## src/rtl/ber_checker_pkg.sv

```systemverilog
// Shared types and constants for the BER checker: FSM states, PRBS9 taps and branch seeds.
// Used by ber_checker (optional loss-of-sync build: define BER_LOS_EN) and prbs9.
package ber_checker_pkg;

    typedef enum logic {
        ALIGN  = 1'b0,
        LOCKED = 1'b1
    } ber_state_e;

    localparam int PRBS9_TAP_HI = 8;
    localparam int PRBS9_TAP_LO = 4;

    localparam logic [8:0] SEED_I = 9'h1AA;
    localparam logic [8:0] SEED_Q = 9'h1FE;

    // x^9 + x^5 + 1, shifting towards the MSB, which is the output bit.
    function automatic logic [8:0] prbs9_next(input logic [8:0] r);
        return {r[7:0], r[PRBS9_TAP_HI] ^ r[PRBS9_TAP_LO]};
    endfunction

endpackage

```

## src/rtl/ber_checker_prbs9.sv

```systemverilog
// PRBS9 generator (x^9+x^5+1); advances one step on each clock with i_ctrl high.
// The current output bit is the register MSB.
module prbs9
    import ber_checker_pkg::*;
#(
    parameter logic [8:0] SEED = SEED_I
) (
    input  logic clk,
    input  logic i_reset,
    input  logic i_ctrl,
    output logic o_bit
);

    logic [8:0] lfsr_q;
    logic [8:0] lfsr_d;

    always_comb begin
        lfsr_d = i_ctrl ? prbs9_next(lfsr_q) : lfsr_q;
    end

    // NOTE: state registers use non-blocking assignments only, so every flop
    // samples values from before the edge regardless of block ordering.
    always_ff @(posedge clk) begin
        if (i_reset) begin
            lfsr_q <= SEED;
        end else begin
            lfsr_q <= lfsr_d;
        end
    end

    assign o_bit = lfsr_q[8];

endmodule

```

## config.mk

```make
export PLATFORM = asap7
export DESIGN_NAME = prbs9
export DESIGN_NICKNAME = d
export VERILOG_FILES = /design/src/rtl/ber_checker_pkg.sv /design/src/rtl/ber_checker_prbs9.sv
export SDC_FILE = /design/constraint.sdc
export NUM_CORES = 1
export LEC_CHECK = 0
export ABC_AREA = 1
export BUFFER_PORTS_ARGS = -buffer_cell BUFx2_ASAP7_75t_R
export CAP_MARGIN = 0
export CELL_PAD_IN_SITES_DETAIL_PLACEMENT = 1
export CELL_PAD_IN_SITES_GLOBAL_PLACEMENT = 1
export CORE_AREA = 1.2 1.2 5.3 5.5
export CORNER = TC
export DETAILED_ROUTE_END_ITERATION = 8
export DIE_AREA = 0 0 6.5 6.7
export PLACE_DENSITY_LB_ADDON = 0.1
export RECOVER_POWER = 100
export SYNTH_ARGS = -nofsm -noshare
export SYNTH_HDL_FRONTEND = slang
export SYNTH_SLANG_ARGS = --single-unit
```

## constraint.sdc

```tcl
# times in ps, capacitances in fF
create_clock -name clk -period 164 [get_ports clk]
set_input_delay 32.8 -clock clk [delete_from_list [all_inputs] [get_ports clk]]
set_output_delay 32.8 -clock clk [all_outputs]
set_load 3 [all_outputs]
```

# Word-level counts from Yosys, hierarchy flattened
# Index checks and enable logic that the tools add are counted.
[word_totals] reg_bits=9 input_bits=3 output_inout_bits=1 elab_cells=2
[classes] bitwise_logic=1
[op_table] operator="XOR 1 bit" count=1

# Depth between registers and ports, before layout
# Gate-level depths: netlist of the first run.
[logic_depth] depth_word=1 depth_mapped=4

# Worst setup path after synthesis of the first run
# No wires, ideal clock.
[synth_path] path_kind="register to register" startpoint="register, netlist name lfsr_q[8]" endpoint="register lfsr_q[8]" setup_time_ps=21.4 arrival_time_ps=107.0 t_required_ps=142.6 path_slack_ps=35.6 path_stages_with_launch=4 synth_period_minus_slack_ps=128.4 cell_sequence="DFFHQNx1 > INVx1 > NAND2x1 > NAND3x1"
[synth_lines] element="to (signal assigned)" line_no="ber_checker_prbs9.sv:27" rtl="lfsr_q <= lfsr_d;"
[synth_lines] element="to (decl)" line_no="ber_checker_prbs9.sv:14" rtl="logic [8:0] lfsr_q;"

# Final worst setup path of the first run
[layout_path] startpoint="register lfsr_q[8]" endpoint="output o_bit"
[layout_lines] element="to (decl)" line_no="ber_checker_prbs9.sv:11" rtl="output logic o_bit"
# No word-level cell between the ends.

==> results of run 1 <==
==> timing repair <==
item | CTS | global route
endpoints found under the setup margin | 1 | 1
hold endpoints to repair | 0 | 0
hold buffers | 0 | 0
setup buffers | 2 | 0
resized for setup | 1 | 0
==> cells by family after synthesis <==
family | synth area share [%]
flip-flops | 41.1
buffers and inverters | 12.3
AND/OR/NAND/NOR | 29.5
XOR/XNOR | 2.51
AO/OA/AOI/OAI | 14.6
==> routing by layer <==
metal	track usage (%)	routed length [um]	up-vias
M6	0	0	0
M3	5.72	40	9
M2	5.14	32	180
M1	-	-	147
M7	0	0	-
M4	1.65	4	5
M5	1.85	2	0
==> worst max-delay path, cell delays in order (launching register included) <==
cell      delay (ps)
DFFHQNx1          55
INVx1             16
BUFx3             22
==> cell type report <==
| cell class | count | share of cell area (%) |
|---|---|---|
| Multi-Input combinational cell | 24 | 38.6 |
| Sequential cell | 9 | 34.1 |
| Tap cell | 30 | 11.4 |
| Timing Repair Buffer | 6 | 7.20 |
| Inverter | 8 | 4.92 |
| Clock buffer | 4 | 3.79 |
==> synth_stat cells <==
cell type / number
DFFHQNx1: 9
INVx1: 7
NAND2x1: 5
NAND3x1: 5
AOI21x1: 4
OAI21x1: 4
OR2x4: 3
NAND2x2: 2
BUFx12f: 1
BUFx6f: 1
INVx3: 1
XNOR2x2: 1
==> worst paths after layout <==
check	startpoint	cells past startpoint	to	slack, ps
max	lfsr_q[8]$_SDFFE_PP1P_	2	o_bit	-0.2
min	i_reset	3	lfsr_q[3]$_SDFFE_PP1P_	27
max reg2reg	lfsr_q[8]$_SDFFE_PP1P_	3	lfsr_q[0]$_SDFFE_PP0P_	30
min reg2reg	lfsr_q[1]$_SDFFE_PP1P_	1	lfsr_q[2]$_SDFFE_PP0P_	51
==> through the flow <==
stage	power [mW]	TNS, ps	cell area, um2	hold slack [ps]	setup WS (ps)
3_3_place_gp	0.100	0	7.22	50.2	14.5
6_report	0.148	-0.176	7.70	27.0	-0.176
2_1_floorplan	0.0996	0	6.39	48.0	35.6
3_5_place_dp	0.101	0	7.22	51.3	11.4
5_1_grt	0.154	-8.05	7.70	25.9	-8.05
4_1_cts	0.148	-0.808	7.70	26.8	-0.808
==> power groups by stage <==
stage          Clock, mW  Sequential, mW  Combinational [mW]
2_1_floorplan          0          0.0747              0.0248
3_3_place_gp           0          0.0750              0.0254
3_5_place_dp           0          0.0752              0.0259
4_1_cts           0.0477          0.0730              0.0277
5_1_grt           0.0513          0.0731              0.0291
6_report          0.0472          0.0730              0.0274
==> flow_summary.json, run 1 <==
{
  "ys_seq_area_share_pct": 41.1,
  "wl_per_cell_um": 0.975,
  "crit_path_end_kind": "output pin",
  "clkSinkCount": 9,
  "vias_per_cell": 4.21,
  "synth_area_leader_cell": "DFFHQNx1",
  "io_buffer_count": 3,
  "hold_path_class": "input port to flop",
  "stdcell_count": 81,
  "cp.arrival_ps": 131,
  "clk_pin_slew_ps": 18,
  "switching_share_pct": 27.4,
  "cts_tree": "done",
  "synth_seq_cells": 9,
  "synth_warnings": 1,
  "start_util_pct": 38.9,
  "regMostFlops": "lfsr_q",
  "drive_gt1_share_pct": 33.3,
  "gp_congestion": 0.449,
  "synth_area_leaders": "DFFHQNx1 41%, NAND3x1 13%, AOI21x1 7.3%",
  "numCtsBuffers": 3,
  "violations": "negative setup slack",
  "final_nets": 55,
  "start_kind": "flop",
  "rsz0062_at_grt": "yes",
  "place_inst": 75,
  "synth_top_area_share_pct": 41.1,
  "clock_power_share_pct": 32.0,
  "worst-path-max-fanout": 2,
  "finish.utilization_pct": 46.9,
  "fmax_ghz": 6.09,
  "finalSetupViolCount": 1,
  "multi_input_comb_area_um2": 2.97,
  "critical_path_class": "flop to output pin",
  "fin_crit_sh_pct": 100,
  "grt_pass1_vias": 362,
  "die-height_um": 6.70,
  "switching_power_mw": 0.0405,
  "grt_max_degree": 13,
  "ys_types": 12,
  "ant_nets": 0,
  "syn_nets": 46,
  "vias": 341,
  "reg_top3": "lfsr_q x9",
  "dr.first_iter.drc_count": 0,
  "drv_cap": 0,
  "intPower_mw": 0.107,
  "antenna_cells": 0,
  "finalClockSkew_ps": 2.31,
  "synthesis.instances": 43,
  "status": "finished with violations",
  "drt-pass1-iter-count": 1,
  "comb_power_share_pct": 18.6,
  "die_area_um2": 43.6,
  "maxSlewViolCount": 0,
  "syn_area_um2": 6.39,
  "min_period_ps": 164,
  "root_buffer": "BUFx2",
  "seqPwrFrac_pct": 49.5,
  "remaining_drc_errors": 0,
  "fin_ws_ps": -0.176,
  "syn2layout_area_growth_pct": 20.5,
  "largest_register_ffs": 9,
  "worst_pin_slew_ps": 59.3,
  "cts_buffer_depth": 2,
  "route.final.wire_length_um": 79,
  "hold_viol_final": 0,
  "grt-ovfl-total": 0,
  "crit_required_ps": 131,
  "relSlewSlack_pct": 81.5,
  "ios": 4,
  "core-area_um2": 16.4,
  "track_usage_pct": 2.91,
  "grt_pass1_wl_um": 148,
  "synth.avg_cell_area_um2": 0.149,
  "hpwlAfterDp_um": 63.9,
  "power.density_mw_per_mm2": 19200,
  "fillers": 114,
  "die_w_um": 6.50,
  "final_cell_mix": "9 x DFFHQNx1, 7 x INVx1, 6 x BUFx2, 5 x NAND3x1, 5 x NAND2x1",
  "ir_drop_mv": 4.47,
  "final_common_cell": "DFFHQNx1",
  "regArea_um2": 2.62,
  "h-tree-depth": 1,
  "p_leak_nw": 5.41,
  "clkLatencyLatePin_ps": 39,
  "rows": 15
}
Power figures use the tool's default switching activity.
==> run 2: changes to the inputs <==
Settings changed: SETUP_SLACK_MARGIN set to 30.0.
==> run 2 against run 1 <==
  * Via count is the same
  * Core utilization unchanged
  * Critical path type unchanged
  * Combinational power is essentially flat
  * The run still ends with negative setup slack unresolved
  * Final cell count is the same
  * Sequential share of layout area unchanged
  * Critical endpoint unchanged
  * Global-route usage stayed put
  * Register-to-register slack is essentially flat
  * Clock skew stayed put
  * Count of clock-buffer cells in the layout unchanged
==> flow_summary.json, run 2 (synthesis results as in run 1) <==
{
  "status": "finished with violations",
  "fillers": 114,
  "clk_pin_slew_ps": 18,
  "fin_crit_sh_pct": 100,
  "worst-path-max-fanout": 2,
  "grt-ovfl-total": 0,
  "crit_path_end_kind": "output pin",
  "ios": 4,
  "root_buffer": "BUFx2",
  "fin_tns_setup_ps": -0.176,
  "remaining_drc_errors": 0,
  "track_usage_pct": 2.91,
  "worst_pin_slew_ps": 59.3,
  "grt_pass1_wl_um": 148,
  "numCtsBuffers": 3,
  "wl_per_cell_um": 0.975,
  "whs_ps": 27.0,
  "p_leak_nw": 5.41,
  "io_buffer_count": 3,
  "finalClockSkew_ps": 2.31,
  "core-area_um2": 16.4,
  "dp_slack_ps": 11.4,
  "wl_m3_um": 40,
  "maxSlewViolCount": 0,
  "rsz0062_at_grt": "yes",
  "relSlewSlack_pct": 81.5,
  "cp.arrival_ps": 131,
  "drt-pass1-iter-count": 1,
  "ir_drop_mv": 4.47,
  "vias": 341,
  "fmax_ghz": 6.09,
  "antenna_cells": 0,
  "crit_required_ps": 131,
  "die-height_um": 6.70,
  "reg_top3": "lfsr_q x9",
  "final_nets": 55,
  "fin_ws_ps": -0.176,
  "drive_gt1_share_pct": 33.3,
  "cts_buffer_depth": 2,
  "syn2layout_area_growth_pct": 20.5,
  "critical_path_class": "flop to output pin",
  "route.final.wire_length_um": 79,
  "grt_max_degree": 13,
  "dr.first_iter.drc_count": 0,
  "power.density_mw_per_mm2": 19200,
  "min_period_ps": 164,
  "start_util_pct": 38.9,
  "clkLatencyLatePin_ps": 39,
  "rows": 15,
  "violations": "negative setup slack",
  "hold_buffers": 0,
  "hold_viol_final": 0,
  "regMostFlops": "lfsr_q",
  "cts_tree": "done",
  "final_common_cell": "DFFHQNx1",
  "gp_congestion": 0.449,
  "wl_m4_um": 4,
  "ant_nets": 0,
  "clkSinkCount": 9,
  "die_area_um2": 43.6,
  "finalSetupViolCount": 1,
  "wl_m2_um": 32,
  "grt_pass1_vias": 362,
  "largest_register_ffs": 9,
  "hold_path_class": "input port to flop",
  "h-tree-depth": 1,
  "hpwlAfterDp_um": 63.9,
  "finish.utilization_pct": 46.9,
  "start_kind": "flop",
  "drv_cap": 0,
  "vias_per_cell": 4.21,
  "die_w_um": 6.50,
  "final_cell_mix": "9 x DFFHQNx1, 7 x INVx1, 6 x BUFx2, 5 x NAND3x1, 5 x NAND2x1"
}
-- run 2: critical path, cell delays in order (launching register included) --
cell and delay [ps]:
DFFHQNx1 55, INVx1 16, BUFx3 22
-- run 2: timing repair --
| action | in CTS | in global routing |
|---|---|---|
| setup endpoints to repair | 1 | 2 |
| setup buffers | 2 | 0 |
| pin swaps | 0 | 0 |
| resized for setup | 1 | 0 |
| endpoints found under the hold margin | 0 | 0 |
-- run 2: path summary, 6_finish.rpt --
check | startpoint | to | slack, ps | cells past startpoint
setup reg to reg | lfsr_q[8]$_SDFFE_PP1P_ | lfsr_q[0]$_SDFFE_PP0P_ | 30 | 3
hold reg to reg | lfsr_q[1]$_SDFFE_PP1P_ | lfsr_q[2]$_SDFFE_PP0P_ | 51 | 1
setup / recovery | lfsr_q[8]$_SDFFE_PP1P_ | o_bit | -0.2 | 2
hold / removal | i_reset | lfsr_q[3]$_SDFFE_PP1P_ | 27 | 3
-- run 2: layer usage --
metal / vias up / part of all wire, % / track usage [%]
M3: 9 / 51 / 5.72
M4: 5 / 5.1 / 1.65
M5: 0 / 2.5 / 1.85
M6: 0 / 0 / 0
M2: 180 / 41 / 5.14
M7: - / 0 / 0
M1: 147 / - / -
-- run 2: final cells by class --
| cell class | count | area [um2] | share of cell area, % |
|---|---|---|---|
| inverters | 8 | 0.379 | 4.92 |
| well taps | 30 | 0.875 | 11.4 |
| repair buffers | 6 | 0.554 | 7.20 |
| flip-flops and latches | 9 | 2.62 | 34.1 |
| multi-input cells | 24 | 2.97 | 38.6 |
| clock buffers | 4 | 0.292 | 3.79 |
-- run 2: power breakdown --
group / internal (mW) / total (mW) / switching, mW
logic: 0.0121 / 0.0274 / 0.0153
registers: 0.0704 / 0.0730 / 0.00261
clock network: 0.0246 / 0.0472 / 0.0225
-- run 2: metrics by stage --
stage | instance area (um2) | total power [mW] | cells
2_1_floorplan | 6.39 | 0.0996 | 43
3_3_place_gp | 7.22 | 0.100 | 75
3_5_place_dp | 7.22 | 0.101 | 75
4_1_cts | 7.70 | 0.148 | 81
5_1_grt | 7.70 | 0.154 | 81
6_report | 7.70 | 0.148 | 81
==> run 3: changes to the inputs <==
Settings changed: ABC_AREA 1 to unset.
==> run 3 against run 2 <==
  * The run now ends clean
  * Fmax grew 3.7%
  * Hold slack got worse by 8.8 ps
  * Via count shrank 5.6%
  * Critical path depth is the same
  * Clock skew down 0.38 ps
  * Non-clock buffer count unchanged
  * Register-to-register slack lost 3 ps
  * Core utilization decreased by 5.2 points
  * Final cell count shrank 2.5%
  * Combinational power down 26%
  * Highest routed layer unchanged
==> flow_summary.json, run 3 <==
{
  "grt_pass1_vias": 349,
  "rsz0062_at_grt": "yes",
  "start_util_pct": 32.4,
  "finalSetupViolCount": 0,
  "drt-pass1-iter-count": 2,
  "route.final.wire_length_um": 84,
  "worstHoldEndpoint": "lfsr_q[0]$_SDFFE_PP0P_",
  "crit_path_end_kind": "output pin",
  "clkSinkCount": 9,
  "synth.avg_cell_area_um2": 0.133,
  "hold_viol_final": 0,
  "h-tree-depth": 1,
  "ant_nets": 0,
  "synthesis.instances": 40,
  "track_usage_pct": 2.92,
  "drive_gt1_share_pct": 40.8,
  "finish.utilization_pct": 41.7,
  "synth_area_leader_cell": "DFFHQNx1",
  "cts_buffer_depth": 2,
  "final_nets": 53,
  "grt-ovfl-total": 0,
  "core-area_um2": 16.4,
  "synth_area_leaders": "DFFHQNx1 49%, NAND2x1 13%, AO21x1 9.9%",
  "status": "finished clean",
  "clkLatencyLatePin_ps": 38,
  "antenna_cells": 0,
  "ys_types": 9,
  "die_w_um": 6.50,
  "vias_per_cell": 4.08,
  "worst_pin_slew_ps": 70.5,
  "remaining_drc_errors": 0,
  "multi_input_comb_area_um2": 2.29,
  "fillers": 111,
  "root_buffer": "BUFx2",
  "maxSlewViolCount": 0,
  "dp_slack_ps": 6.40,
  "synth_seq_cells": 9,
  "largest_register_ffs": 9,
  "synthArstFlopShare_pct": 0,
  "hold_path_class": "input port to flop",
  "switching_power_mw": 0.0345,
  "syn_nets": 43,
  "ir_drop_mv": 4.83,
  "rrSetupSlack_ps": 27,
  "min_period_ps": 158,
  "fin_crit_sh_pct": 96.6,
  "clock_power_share_pct": 33.4,
  "drv_cap": 0,
  "synth_ff_type": "DFFHQNx1",
  "io_buffer_count": 3,
  "switching_share_pct": 24.6,
  "p_leak_nw": 5.08,
  "hold_buffers": 0,
  "fin_tns_setup_ps": 0,
  "synth_top_area_share_pct": 49.3,
  "seqPwrFrac_pct": 52.1,
  "dr.first_iter.drc_count": 13,
  "power.density_mw_per_mm2": 20500,
  "regMostFlops": "lfsr_q",
  "finalClockSkew_ps": 1.94,
  "syn2layout_area_growth_pct": 28.5,
  "reg_top3": "lfsr_q x9",
  "min-delay-start": "i_ctrl",
  "critical_path_class": "flop to output pin",
  "grt_max_degree": 11,
  "die-height_um": 6.70,
  "vias": 322,
  "cp.arrival_ps": 126,
  "fmax_ghz": 6.31,
  "worstReg2RegEnd": "lfsr_q[0]$_SDFFE_PP0P_",
  "numCtsBuffers": 3,
  "timing.rr.start": "lfsr_q[8]$_SDFFE_PP1P_",
  "start_kind": "flop",
  "regArea_um2": 2.62,
  "fin_ws_ps": 5.63,
  "synth_common_cells": "9 x DFFHQNx1, 8 x NAND2x1, 6 x AO21x1, 6 x INVx1, 5 x AND2x2",
  "syn_area_um2": 5.32,
  "intPower_mw": 0.106,
  "critPathLaunch": "lfsr_q[8]$_SDFFE_PP1P_",
  "synth_most_common_cell": "DFFHQNx1",
  "final_cell_mix": "9 x DFFHQNx1, 8 x NAND2x1, 7 x BUFx2, 6 x AO21x1",
  "ff2ff_path_depth": 3,
  "ys_seq_area_share_pct": 49.3,
  "ios": 4,
  "holdPathStages": 2,
  "comb_power_share_pct": 14.5,
  "rows": 15,
  "cts_tree": "done",
  "crit_required_ps": 131,
  "hpwlAfterDp_um": 63.8,
  "wl_per_cell_um": 1.06,
  "worst-path-max-fanout": 2,
  "relSlewSlack_pct": 78.0,
  "gp_congestion": 0.452,
  "grt_pass1_wl_um": 152,
  "final_common_cell": "DFFHQNx1",
  "die_area_um2": 43.6,
  "synth_warnings": 1,
  "clk_pin_slew_ps": 18
}
## run 3: per-stage QoR
step	hold slack, ps	instances	area (um2)	power (mW)
final	18.2	79	6.84	0.140
after global routing	20.9	79	6.84	0.146
after CTS	19.6	79	6.84	0.142
after detailed placement	63.0	73	6.36	0.0943
after global placement	60.8	73	6.36	0.0938
after floorplan	42.0	40	5.32	0.0914
## run 3: area by class of cell
type / count / area share, %
multi-input combinational: 24 / 33.5
timing repair buffer: 6 / 7.04
clock buffer: 4 / 4.26
tap: 30 / 12.8
inverter: 6 / 4.05
sequential: 9 / 38.4
## run 3: power by group through the flow
| stage | logic (mW) | registers [mW] | clock network (mW) |
|---|---|---|---|
| detailed placement | 0.0191 | 0.0753 | 0 |
| floorplan | 0.0166 | 0.0748 | 0 |
| CTS | 0.0207 | 0.0731 | 0.0479 |
| global route | 0.0218 | 0.0733 | 0.0505 |
| finish | 0.0204 | 0.0731 | 0.0469 |
| global placement | 0.0186 | 0.0752 | 0 |
## run 3: logic make-up after synthesis
logic type	count (synthesis)	synth area share, %
and+or+nand+nor	13	21.4
AOI/OAI and AO/OA	10	18.6
DFF	9	49.3
buffers and inverters	7	7.67
xor gates and xnor gates	1	3.01
## run 3: worst max-delay path: stages, from the launching register on
cell      delay (ps)
DFFHQNx1          55
INVx1             12
BUFx3             21
## run 3: layer usage
metal	GRT usage [%]	wire length [um]	vias up
M1	-	-	143
M2	5.82	34	161
M3	5.87	43	13
M4	1.45	4	5
M5	1.13	2	0
M6	0	0	0
M7	0	0	-
## run 3: worst max path at each step
stage	to	slack (ps)
floorplan	lfsr_q[5]$_SDFFE_PP1P_	32
global placement	lfsr_q[0]$_SDFFE_PP0P_	10
detailed placement	lfsr_q[0]$_SDFFE_PP0P_	6
CTS	o_bit	4
global route	o_bit	-1
finish	o_bit	6
## run 3: what timing repair did
action                                  4_1_cts  5_1_grt
resized for setup                             1        1
setup buffers                                 2        0
pin swaps                                     0        2
endpoints found under the setup margin        2        4
